`config.mk`:
```
export PLATFORM = asap7
export DESIGN_NAME = gpio_serial_loader
export DESIGN_NICKNAME = d
export VERILOG_FILES = /design/src/rtl/gpio_serial_pkg.sv /design/src/rtl/gpio_serial_tick.sv /design/src/rtl/gpio_serial_loader.sv
export SDC_FILE = /design/constraint.sdc
export NUM_CORES = 1
export LEC_CHECK = 0
export BUFFER_PORTS_ARGS = -buffer_cell BUFx2_ASAP7_75t_R
export CAP_MARGIN = 25
export CORE_ASPECT_RATIO = 1.1
export CORE_MARGIN = 1
export CORE_UTILIZATION = 57
export CORNER = TC
export DETAILED_ROUTE_END_ITERATION = 6
export PLACE_DENSITY = 0.81
export SLEW_MARGIN = 30
export SYNTH_ARGS = -nofsm -noshare
export SYNTH_HDL_FRONTEND = slang
export SYNTH_SLANG_ARGS = --single-unit
```
`constraint.sdc`:
```
# times in ps, capacitances in fF
create_clock -name wb_clk_i -period 340 [get_ports wb_clk_i]
set_input_delay 34 -clock wb_clk_i [delete_from_list [all_inputs] [get_ports wb_clk_i]]
set_output_delay 34 -clock wb_clk_i [all_outputs]
set_load 10 [all_outputs]
```
`src/rtl/gpio_serial_pkg.sv`:
```
// Shared definitions for the gpio serial chain loader: FSM state encoding
// and the default per-pad configuration width.
package gpio_serial_pkg;

   localparam int PAD_CTRL_BITS_DEF = 10;

   typedef enum logic [2:0] {
      IDLE,
      FETCH,
      SHIFT_LO,
      SHIFT_HI,
      LOAD,
      DONE
   } state_t;

endpackage

```
`src/rtl/gpio_serial_tick.sv`:
```
// Phase timer: pulses tick on the last cycle of every HALF_PERIOD-cycle
// window; restart realigns the window so the next cycle is its first.
module gpio_serial_tick #(
   parameter int HALF_PERIOD = 2
) (
   input  logic clk,
   input  logic srst,
   input  logic restart,
   output logic tick
);

   localparam int CW = (HALF_PERIOD > 1) ? $clog2(HALF_PERIOD) : 1;
   localparam logic [CW-1:0] LAST = CW'(HALF_PERIOD - 1);

   logic [CW-1:0] cnt_reg;

   always_ff @(posedge clk) begin
      if (srst || restart || (cnt_reg == LAST)) begin
         cnt_reg <= '0;
      end else begin
         cnt_reg <= cnt_reg + 1'b1;
      end
   end

   assign tick = (cnt_reg == LAST);

endmodule

```
`src/rtl/gpio_serial_loader.sv`:
```
// Serialises NUM_GPIO configuration words onto the gpio control chain,
// highest index first, MSB first, then strobes serial_load.
module gpio_serial_loader
   import gpio_serial_pkg::*;
#(
   parameter int NUM_GPIO      = 19,
   parameter int PAD_CTRL_BITS = PAD_CTRL_BITS_DEF,
   parameter int HALF_PERIOD   = 2,
   localparam int AW = (NUM_GPIO > 1) ? $clog2(NUM_GPIO) : 1
) (
   input  logic                     wb_clk_i,
   input  logic                     wb_rst_i,
   input  logic                     xfer_start,
   output logic [AW-1:0]            cfg_addr,
   input  logic [PAD_CTRL_BITS-1:0] cfg_data,
   output logic                     serial_clock,
   output logic                     serial_data,
   output logic                     serial_load,
   output logic                     serial_resetn,
   output logic                     busy,
   output logic                     xfer_done
);

   localparam int BW = (PAD_CTRL_BITS > 1) ? $clog2(PAD_CTRL_BITS) : 1;
   localparam logic [BW-1:0] LAST_BIT = BW'(PAD_CTRL_BITS - 1);
   localparam logic [AW-1:0] TOP_ADDR = AW'(NUM_GPIO - 1);

   state_t                   state_reg;
   logic [PAD_CTRL_BITS-1:0] word_reg;
   logic [BW-1:0]            bit_cnt_reg;
   logic                     tick;

   // FETCH is exactly one cycle, so restarting there aligns the first
   // SHIFT_LO window; later windows chain off the free-running wrap.
   gpio_serial_tick #(
      .HALF_PERIOD(HALF_PERIOD)
   ) u_tick (
      .clk    (wb_clk_i),
      .srst   (wb_rst_i),
      .restart(state_reg == FETCH),
      .tick   (tick)
   );

   always_ff @(posedge wb_clk_i) begin
      serial_resetn <= ~wb_rst_i;
   end

   always_ff @(posedge wb_clk_i) begin
      if (wb_rst_i) begin
         state_reg    <= IDLE;
         word_reg     <= '0;
         bit_cnt_reg  <= '0;
         cfg_addr     <= '0;
         serial_clock <= 1'b0;
         serial_data  <= 1'b0;
         serial_load  <= 1'b0;
         busy         <= 1'b0;
         xfer_done    <= 1'b0;
      end else begin
         xfer_done <= 1'b0;
         case (state_reg)
            IDLE: begin
               if (xfer_start) begin
                  state_reg <= FETCH;
                  cfg_addr  <= TOP_ADDR;
                  busy      <= 1'b1;
               end
            end
            FETCH: begin
               // MSB goes straight to the pin; word_reg keeps the remaining bits.
               serial_data <= cfg_data[PAD_CTRL_BITS-1];
               word_reg    <= cfg_data << 1;
               bit_cnt_reg <= '0;
               state_reg   <= SHIFT_LO;
            end
            SHIFT_LO: begin
               if (tick) begin
                  serial_clock <= 1'b1;
                  state_reg    <= SHIFT_HI;
               end
            end
            SHIFT_HI: begin
               if (tick) begin
                  serial_clock <= 1'b0;
                  word_reg     <= word_reg << 1;
                  bit_cnt_reg  <= bit_cnt_reg + 1'b1;
                  if (bit_cnt_reg == LAST_BIT) begin
                     bit_cnt_reg <= '0;
                     if (cfg_addr != '0) begin
                        cfg_addr  <= cfg_addr - 1'b1;
                        state_reg <= FETCH;
                     end else begin
                        serial_data <= 1'b0;
                        serial_load <= 1'b1;
                        state_reg   <= LOAD;
                     end
                  end else begin
                     serial_data <= word_reg[PAD_CTRL_BITS-1];
                     state_reg   <= SHIFT_LO;
                  end
               end
            end
            LOAD: begin
               if (tick) begin
                  serial_load <= 1'b0;
                  xfer_done   <= 1'b1;
                  state_reg   <= DONE;
               end
            end
            DONE: begin
               busy      <= 1'b0;
               state_reg <= IDLE;
            end
            default: begin
               state_reg <= IDLE;
            end
         endcase
      end
   end

   a_data_stable: assert property (@(posedge wb_clk_i) disable iff (wb_rst_i)
      serial_clock |-> $stable(serial_data));
   a_load_clock: assert property (@(posedge wb_clk_i)
      !(serial_load && serial_clock));
   a_busy_state: assert property (@(posedge wb_clk_i)
      busy == (state_reg != IDLE));

endmodule

```
# == Yosys cells after proc, flatten, opt, wreduce, memory -nomap -nowiden ==
# Index checks and enable logic that the tools add are counted.
# op_classes
eq_ne,14
add_sub_neg,3
muxes,31
n_reduce_logical,17
bitwise,2
# op_table
op,n
5-bit two-way mux,4
10-bit case mux with 2 select lines,1
3-bit two-way mux,6
3-bit case mux with 5 select lines,1
1-bit two-way mux,10
10-bit two-way mux,1
5-bit case mux with 2 select lines,1
5-bit AND reduction,2
2-bit nonzero test,5
4-bit two-way mux,2
2-bit != test (second input constant),4
1-bit case mux with 2 select lines,4
4-bit case mux with 2 select lines,1
3-bit by 2-bit equality test with 1-bit output (second input constant),2
3-bit equality test (second input constant),2
2-bit by 1-bit != test with 1-bit output (second input constant),3
3-bit AND reduction,2
5-bit nonzero test,1
5-bit by 1-bit subtractor with 5-bit output (second input constant),1
4-bit by 1-bit adder with 4-bit output (second input constant),1
4-bit equality test (second input constant),1
2-bit AND reduction,2
4-bit AND reduction,1
3-bit by 1-bit equality test with 1-bit output (second input constant),1
6 further kinds,8
# totals
in_bits,13
ff_bits,29
out_inout_bits,11
elab_cells,78

# == Depth between registers and ports, before layout ==
# Gate-level depths: netlist of run 1.
# depth
word_depth,5
ltp_mapped,7
mapped_depth_nobuf,5

# == By module ==
# From an unflattened synthesis of run 1, not the netlist that was laid out.
# unflattened
hier_cells,184
area_unflattened_um2,23.357
# modules_own_cells
mod,n_inst,area_per_inst_um2,seq_area_each_um2,cells_each
gpio_serial_loader,1,22.686,7.873,181
gpio_serial_tick,1,0.671,0.292,3

# == Worst setup path before layout of run 1 ==
# No wires, ideal clock.
# synth_path
path_type,register -> register
start,register bit_cnt_reg[0]
end,register state_reg[0]
stages_incl_launch_ff,6
path_slack_ps,94.1
arrival_time_ps,225.4
cell_sequence,DFFHQNx1 -> INVx1 -> AND4x2 -> AND5x1 -> OR3x1 -> AND4x2
# synth_between
elab_chain_len,4
# synth_rtl
item,line,text
start: declaration,gpio_serial_loader.sv:30,logic [BW-1:0] bit_cnt_reg;
start signal: assignment,gpio_serial_loader.sv:86,bit_cnt_reg <= bit_cnt_reg + 1'b1;
4-bit equality test,gpio_serial_loader.sv:87,if (bit_cnt_reg == LAST_BIT) begin
3-bit two-way mux,gpio_serial_loader.sv:87,
3-bit two-way mux,gpio_serial_loader.sv:83,if (tick) begin
3-bit case mux with 5 select lines,gpio_serial_loader.sv:61,case (state_reg)
end signal: assignment,gpio_serial_loader.sv:64,state_reg <= FETCH;
end signal: assignment,gpio_serial_loader.sv:91,state_reg <= FETCH;
end signal: assignment,gpio_serial_loader.sv:95,state_reg <= LOAD;
end: declaration,gpio_serial_loader.sv:28,state_t state_reg;
# Every way passes these cells. The select of a mux whose other input is x is not followed.
# A chain may end at the register's enable or synchronous reset.

# == Worst setup path after layout of run 1 ==
# layout_path
start,register state_reg[1]
end,register bit_cnt_reg[3]
# layout_between
elab_chain_len,3
# layout_rtl
item,line,text
start signal: assignment,gpio_serial_loader.sv:50,state_reg <= IDLE;
start signal: assignment,gpio_serial_loader.sv:64,
start signal: assignment,gpio_serial_loader.sv:74,state_reg <= SHIFT_LO;
3-bit by 2-bit equality test with 1-bit output / 3-bit by 1-bit equality test with 1-bit output (equally long branches),gpio_serial_loader.sv:61,
2-bit by 1-bit != test with 1-bit output (no source line) / 2-bit nonzero test (equally long branches),-,
2-bit AND reduction (no source line),-,
# Several ways; a longest one is shown, not always the timed one.

==> flow_summary.toml, run 1 <==
[placement]
dp_hpwl_um = 273
place_inst = 225
portBuffers = 23
gp_congestion = 0.514
placed_area_sq_um = 23.6

[worst_setup_path]
max_stage_delay_ps = 90
cpMaxStageDelayCell = "DFFHQNx1"
cp_top_family = "flip-flops"
worstPathArrival_ps = 319
worst_setup_path_end_kind = "flip-flop"
path_class = "flip-flop to flip-flop"
startpoint_type = "flip-flop"
crit_buf_inv = 1
required_ps = 384
worstPathCellList = "INVx2 -> AO211x2 -> OR4x1 -> XNOR2x2 -> AND2x2"
crit_fanout = 13

[grt]
grt_overflow_total = 0
gr-usage-m2_pct = 13.7
grtUsagem4_pct = 2.33
grt_pass1_wl_um = 588
grt-busiest-layer = "M3"
grt_usage_pct = 7.00
grt_pass1_vias = 1444
grt_util_m3_pct = 15.4
grt_max_degree = 18

[timing]
skew_ps = 5.33
rsz0062_at_grt = "false"
fin_tns_setup_ps = 0
hold_viol = 0
period_share_pct = 80.7
fin_crit_ps = 274
maxSlewViolCount = 0
tightest_slew_ps = 81.8
max_freq_mhz = 3640
setup_viol = 0
maxSlewHeadroom_pct = 74.5

[finish]
fillerInstances = 205
post-route-util_pct = 66.3
area_growth_pct = 11.9
stdcell_area_sq_um = 23.8
fin_cells = 228
diodes = 0
num-nets-final = 197
largest_register_ffs = 9
drive_gt1_share_pct = 40.1
final_cell_mix = "DFFHQNx1, BUFx2, INVx1"
final_common_cell = "DFFHQNx1"

[detailed_routing]
wirelength_um = 347
initialDrtViolationCount = 22
via_per_inst = 6.30
num_vias = 1436
avgRoutedWirePerCell_um = 1.52
post-route-drc-count = 0
ant_nets = 0
drt_pass1_iterations = 2

[clocking]
cts_buffer_depth = 2
cts_root_buffer = "BUFx2"
cts_buffers = 3
cts.htree.levels = 1
cts_setup_buffers = 0
postCtsHoldBufs = 0
clock-sinks = 28
clk_latency_ps = 51
cts_tree = "built"
cts_resized = 0
clk_pin_slew_ps = 46

[floorplanning]
design.portCount = 24
start_util_pct = 59.3
dieArea_sq_um = 65.8
coreArea_sq_um = 35.9
die_h_um = 8.41
die_w_um = 7.82
std_cell_rows = 23

[pwr]
ir_drop_mv = 6.55
total_power_uw = 232
p_per_area_nw_per_um2 = 9740
p_leak_uw = 0.0199

[logic_synthesis]
synth_cell_types = 30
syn_avg_cell_area_sq_um = 0.131
ys_warn_count = 1
synth-seq-cells = 28
synthCells = 163
syn_nets = 176
synthesis.area_sq_um = 21.3
ys_seq_area_share_pct = 38.4

[status]
outcome = "finished clean"

[min_path]
hold_path_class = "primary input to flip-flop"

[job]
drv_cap = 0
## metrics by stage
stage,hold slack (ps),setup slack [ps]
floorplan,50.7,94.1
global placement,57.2,74.0
detailed placement,56.8,70.1
CTS,13.2,67.4
global route,12.8,58.9
finish,12.4,65.5
## where the power goes
| part | internal [uW] | switching, uW |
|---|---|---|
| clock | 9.31 | 27.5 |
| sequential | 113 | 10.9 |
| combinational | 30.4 | 40.6 |
## cell usage after synthesis (all sizes together)
cell / number / area (sq um)
AO22: 1 / 0.146
INV: 22 / 1.05
OR4: 5 / 0.510
AND3: 5 / 0.452
NOR3: 1 / 0.160
OR3: 8 / 0.714
OR2: 1 / 0.0875
DFFHQN: 28 / 8.16
NAND2: 14 / 1.22
BUF: 10 / 0.977
AOI211: 9 / 1.57
OA211: 11 / 1.28
OAI21: 2 / 0.233
AO21: 7 / 0.612
AO211: 1 / 0.233
AND4: 6 / 0.642
AOI21: 3 / 0.350
AND5: 1 / 0.117
OA21: 10 / 1.02
AND2: 11 / 0.962
NOR2: 5 / 0.437
XNOR2: 2 / 0.321
## logic make-up (layout without fill, tap and decap cells)
| group | count (synthesis) | in the layout | synth area share [%] |
|---|---|---|---|
| AND/OR/NAND/NOR | 57 | 57 | 24.9 |
| AO/OA/AOI/OAI | 44 | 44 | 25.6 |
| buffers and inverters | 32 | 51 | 9.53 |
| flip-flops | 28 | 28 | 38.4 |
| XOR/XNOR | 2 | 2 | 1.51 |
## final timing paths
check,from,endpoint,slack (ps),depth (start not counted)
max,state_reg[1],bit_cnt_reg[3],66,5
min,wb_rst_i,cfg_addr[3],12,2
max reg2reg,state_reg[1],bit_cnt_reg[3],66,5
min reg2reg,word_reg[7],word_reg[7],57,1
## routing by layer
metal / share of wire [%] / wire length [um] / vias up
M1: - / - / 600
M2: 35 / 123 / 747
M3: 51 / 178 / 71
M4: 8.1 / 28 / 18
M5: 4.6 / 16 / 0
M6: 0 / 0 / 0
M7: 0 / 0 / -
## layout make-up
cell class	count	area (sq um)	area share, %
timing repair buffer	26	1.94	8.15
inverter	22	1.05	4.41
clock buffer	3	0.219	0.919
multi-input combinational	103	11.1	46.6
sequential	28	8.16	34.3
tap	46	1.34	5.64
Note: power is estimated with default switching activity, not from simulation.
==> inputs of run 2 (changes only) <==
Settings changed: ABC_AREA set to 1, CORE_UTILIZATION 57 to 58.
Clock period 340 ps to 270 ps, I/O delays scaled along.
==> run 2 against run 1 <==
Against the previous run:
- design area rose by 17%
- worst setup slack got worse by 48 ps
- fmax is 8.8% higher
- synthesized cell count increased by 18%
- largest power group is now combinational logic
- core utilization grew 4.0 points
- area after synthesis grew 14%
- global-route usage is essentially flat
- first-iteration DRC count decreased by 18%
- clock power increased by 40%
- critical endpoint is now word_reg[8]
==> flow_summary.toml, run 2 <==
[finish]
area_growth_pct = 14.1
largest_register_ffs = 9
final_cell_mix = "DFFHQNx1, BUFx2, NAND2x1, NOR2x1, INVx1"
num-nets-final = 236
drive_gt1_share_pct = 29.7
fin_cells = 270
diodes = 0

[logic_synthesis]
synthMostInstantiatedCell = "DFFHQNx1"
synth_ff_type = "DFFHQNx1"
synthCells = 192
synth-seq-cells = 28
synth_cell_types = 26
ys_seq_area_share_pct = 33.5
synthesis.area_sq_um = 24.3
synth.largest_area_cell = "DFFHQNx1"
synth_common_cells = "DFFHQNx1, NAND2x1, NOR2x1"
syn_nets = 205
ys_warn_count = 1
syn_avg_cell_area_sq_um = 0.127
synthTopCellsByArea = "DFFHQNx1, NAND2x1, NOR2x1"
synthArstFlopShare_pct = 0
yosysTopAreaCellShare_pct = 33.5

[floorplanning]
start_util_pct = 61.6
dieArea_sq_um = 71.9
coreArea_sq_um = 39.5
std_cell_rows = 24
design.portCount = 24
die_w_um = 8.18
die_h_um = 8.80

[detailed_routing]
drt_pass1_iterations = 3
num_vias = 1617
ant_nets = 0
avgRoutedWirePerCell_um = 1.42
via_per_inst = 5.99
post-route-drc-count = 0
wirelength_um = 384
initialDrtViolationCount = 18

[min_path]
min_from = "xfer_start"
whs_path_depth = 3
hold_path_class = "primary input to flip-flop"
holdPathEnd = "busy"

[timing]
fin_crit_ps = 252
rsz0062_at_grt = "false"
hold_viol = 0
maxSlewHeadroom_pct = 62.6
period_share_pct = 93.4
max_freq_mhz = 3970
fin_tns_setup_ps = 0
skew_ps = 6.51
maxSlewViolCount = 0
setup_viol = 0
tightest_slew_ps = 120

[pwr]
p_sw_share_pct = 45.7
pwr-share-comb_pct = 53.7
ir_drop_mv = 3.58
p_int_uw = 287
switchingPower_uw = 241
p_leak_uw = 0.0229
pwr-share-clk_pct = 9.8
seqPwrFrac_pct = 36.6
p_per_area_nw_per_um2 = 19000

[worst_setup_path]
required_ps = 314
r2r_slack_ps = 18
cpMaxStageDelayCell = "DFFHQNx1"
worst_setup_path_end_kind = "flip-flop"
worstPathArrival_ps = 296
ff2ff_path_depth = 7
path_class = "flip-flop to flip-flop"
timing.rr.start = "state_reg[1]"
r2r-end = "word_reg[8]"
crit_fanout = 17
worstPathCellList = "BUFx3 -> INVx6 -> NAND3x2 -> BUFx3 -> NAND2x1 -> OA211x2 -> NOR2x1"
max_stage_delay_ps = 59
startpoint_type = "flip-flop"
cpMostUsedCell = "BUFx3"

[placement]
gp_congestion = 0.480
place_inst = 265
dp_hpwl_um = 305
portBuffers = 23

[job]
drv_cap = 0

[clocking]
cts_setup_buffers = 0
cts.htree.levels = 1
clock-sinks = 28
cts_buffers = 3
cts_tree = "built"
cts_root_buffer = "BUFx2"
clk_pin_slew_ps = 47
cts_buffer_depth = 2
clk_latency_ps = 54

[status]
outcome = "finished clean"

[grt]
grt_overflow_total = 0
grt_pass1_wl_um = 655
grt_max_degree = 18
grt_usage_pct = 7.03
grt_pass1_vias = 1573
==> run 2: how the worst max path moves through the flow <==
stage          cells past startpoint           to  slack (ps)         start
2_1_floorplan                      7  cfg_addr[2]          23  state_reg[1]
3_3_place_gp                       5  word_reg[8]          17  state_reg[2]
3_5_place_dp                       5  word_reg[2]          11  state_reg[2]
4_1_cts                            5  word_reg[3]           8  state_reg[2]
5_1_grt                            6  word_reg[8]          10  state_reg[0]
6_report                           7  word_reg[8]          18  state_reg[1]
==> run 2: layout make-up <==
type | count | area, sq um
multi-input cells | 130 | 13.9
fillers | 217 | 11.8
flip-flops and latches | 28 | 8.18
repair buffers | 34 | 2.62
well taps | 48 | 1.40
inverters | 26 | 1.36
clock buffers | 3 | 0.219
clock inverters | 1 | 0.0729
==> run 2: power by group through the flow <==
stage | clock, uW | combinational, uW | sequential, uW
4_1_cts | 52.5 | 284 | 193
2_1_floorplan | 0 | 247 | 203
5_1_grt | 55.5 | 295 | 195
3_5_place_dp | 0 | 282 | 199
6_report | 51.7 | 283 | 193
3_3_place_gp | 0 | 280 | 199
==> run 2: what timing repair did <==
action,CTS,global route
gates resized for setup,0,1
hold buffers,1,0
setup endpoints to repair,0,4
endpoints found under the hold margin,1,0
==> run 2: layer usage <==
metal	wire length, um	vias up	track usage [%]
M1	-	683	-
M2	144	860	14.7
M3	198	58	14.7
M4	26	16	2.08
M5	15	0	2.54
M6	0	0	0
M7	0	-	0
==> run 2: critical path: cells and delay by family, from the launching register on <==
family,cells,cell delay [ps]
AND/OR/NAND/NOR,3,52
AO/OA/AOI/OAI,1,38
flip-flops,1,59
buffers and inverters,3,89
==> run 2: through the flow <==
| step | setup slack [ps] | util [%] | area, sq um | hold WS (ps) | total power, uW |
|---|---|---|---|---|---|
| finish | 17.8 | 70.3 | 27.8 | 2.33 | 528 |
| global route | 9.85 | 70.3 | 27.8 | 1.70 | 546 |
| CTS | 8.24 | 70.2 | 27.8 | 1.22 | 530 |
| detailed placement | 11.3 | 69.3 | 27.4 | 53.5 | 482 |
| global placement | 16.8 | 69.3 | 27.4 | 52.7 | 478 |
| floorplan | 23.1 | - | 24.3 | 38.7 | 449 |
==> run 2: kinds of logic after synthesis <==
| group | Yosys count | synth area share, % |
|---|---|---|
| AND/OR/NAND/NOR | 73 | 30.8 |
| AO/OA/AOI/OAI | 55 | 25.1 |
| flip-flops | 28 | 33.5 |
| buffers and inverters | 34 | 9.22 |
| XOR/XNOR | 2 | 1.32 |
==> inputs of run 3 (changes only) <==
Settings changed: CAP_MARGIN 25 to 10, CORE_ASPECT_RATIO 1.1 to 0.9, CORE_UTILIZATION 58 to 60, CTS_BUF_LIST set to BUFx8_ASAP7_75t_R, PLACE_DENSITY 0.81 to 0.84.
==> run 3 against run 2 <==
Against the previous run:
- critical path depth unchanged
- clock power up 74%
- die area down 2.5%
- global-route usage up 0.56 points
- non-clock buffer count up 1
- cell count down 1.1%
- clock skew down 4.6 ps
- critical endpoint is now cfg_addr[0]
==> flow_summary.toml, run 3 (synthesized netlist as in run 2, its figures left out) <==
[status]
outcome = "finished clean"

[pwr]
pwr-share-clk_pct = 15.7
p_per_area_nw_per_um2 = 20300
p_int_uw = 331
p_sw_share_pct = 42.4
switchingPower_uw = 243
ir_drop_mv = 7.30
seqPwrFrac_pct = 34.3
p_leak_uw = 0.0239
pwr-share-comb_pct = 50.0

[placement]
dp_slack_ps = 25.4
gp_congestion = 0.474
dp_hpwl_um = 311
portBuffers = 23

[clocking]
cts_root_buffer = "BUFx8"
clock-sinks = 28
cts_resized = 0
cts_tree = "built"
cts_setup_buffers = 0
clk_latency_ps = 47
cts.htree.levels = 1
cts_buffers = 3
postCtsHoldBufs = 0
clk_pin_slew_ps = 19
cts_buffer_depth = 2

[detailed_routing]
via_per_inst = 6.21
ant_nets = 0
dr.max_layer_used = "M5"
wirelength_um = 410
wl_m3_um = 203
wl_m2_um = 163
initialDrtViolationCount = 18
post-route-drc-count = 0
avgRoutedWirePerCell_um = 1.54
drt_pass1_iterations = 2
num_vias = 1658
m4_length_um = 28

[worst_setup_path]
required_ps = 306
worst_setup_path_end_kind = "flip-flop"
cpMostUsedCell = "NOR2x1"
cpMaxStageDelayCell = "DFFHQNx1"
cp_top_family = "simple AND/OR/NAND/NOR gates"
path_class = "flip-flop to flip-flop"
crit_fanout = 5
worstPathCellList = "BUFx3 -> NAND2x2 -> NOR2x1 -> NAND2x1 -> OAI21x1 -> AND3x1 -> NOR2x1"
crit_buf_inv = 1
timing.rr.start = "state_reg[1]"
critPathLaunch = "state_reg[1]"
r2r-end = "cfg_addr[0]"
max_stage_delay_ps = 72
ff2ff_path_depth = 7
startpoint_type = "flip-flop"
worstPathArrival_ps = 280
r2r_slack_ps = 26

[grt]
grt_max_degree = 19
grt_pass1_vias = 1584
grt_overflow_total = 0
grt_pass1_wl_um = 696
grt_usage_pct = 7.59

[floorplanning]
std_cell_rows = 22
dieArea_sq_um = 70.1
design.portCount = 24
start_util_pct = 61.7
coreArea_sq_um = 39.5
die_h_um = 8.04
die_w_um = 8.71

[min_path]
whs_path_depth = 3
hold_path_class = "primary input to flip-flop"
min_from = "cfg_data[0]"
holdPathEnd = "word_reg[1]"

[timing]
skew_ps = 1.95
maxSlewHeadroom_pct = 62.1
period_share_pct = 90.3
tightest_slew_ps = 121
setup_viol = 0
rsz0062_at_grt = "false"
fin_tns_setup_ps = 0
maxSlewViolCount = 0
max_freq_mhz = 4100
fin_ws_ps = 26.2
hold_viol = 0
fin_crit_ps = 244

[finish]
area_growth_pct = 15.9
post-route-util_pct = 71.5
num-nets-final = 237
drive_gt1_share_pct = 29.6
diodes = 0
final_cell_mix = "DFFHQNx1, NAND2x1, NOR2x1"
largest_register_ffs = 9
final_common_cell = "DFFHQNx1"
fillerInstances = 213

[job]
drv_cap = 0
==> run 3: changes by cell type in the layout (fill, tap and decap cells not counted) <==
cell / previous run / this run
BUFx3: 10 / 11
BUFx6f: 0 / 1
BUFx8: 0 / 4
INVx3: 2 / 1
DFFHQNx2: 1 / 0
DFFHQNx1: 27 / 28
BUFx2: 27 / 23
==> run 3: power by group through the flow <==
stage,Sequential [uW],Combinational (uW),Clock [uW]
detailed placement,202,286,0
CTS,197,288,89.9
floorplan,203,247,0
global placement,201,283,0
global route,198,301,93.4
finish,197,287,89.9
==> run 3: metal layers <==
metal	up-vias	global-route usage [%]
M1	685	-
M2	888	16.9
M3	69	15.3
M4	16	2.22
M5	0	2.48
M6	0	0
M7	-	0
==> run 3: layout make-up <==
cell class	count	area, sq um	share of cell area [%]
inverters	26	1.36	4.80
multi-input cells	130	13.9	49.4
well taps	44	1.28	4.55
clock buffers	4	0.700	2.48
flip-flops and latches	28	8.16	28.9
repair buffers	35	2.78	9.87
==> run 3: tightest hold or removal path, stage by stage <==
cell	delay (ps)
BUFx2	15
AO21x1	20
AND3x1	15
==> run 3: worst max-delay path by stage <==
stage                     slack, ps           to  cells past startpoint
after global placement           28  cfg_addr[0]                      7
final                            26  cfg_addr[0]                      7
after CTS                        28  cfg_addr[0]                      7
after floorplan                  23  cfg_addr[2]                      7
after global routing             20  cfg_addr[0]                      7
after detailed placement         25  cfg_addr[0]                      7
==> run 3: metrics by stage <==
| stage | power, uW | cell area, sq um | instances | hold slack [ps] |
|---|---|---|---|---|
| floorplan | 449 | 24.3 | 192 | 38.7 |
| global placement | 484 | 27.5 | 263 | 52.5 |
| detailed placement | 488 | 27.5 | 263 | 54.2 |
| CTS | 575 | 28.2 | 267 | 15.5 |
| global route | 593 | 28.2 | 267 | 15.2 |
| finish | 574 | 28.2 | 267 | 15.2 |
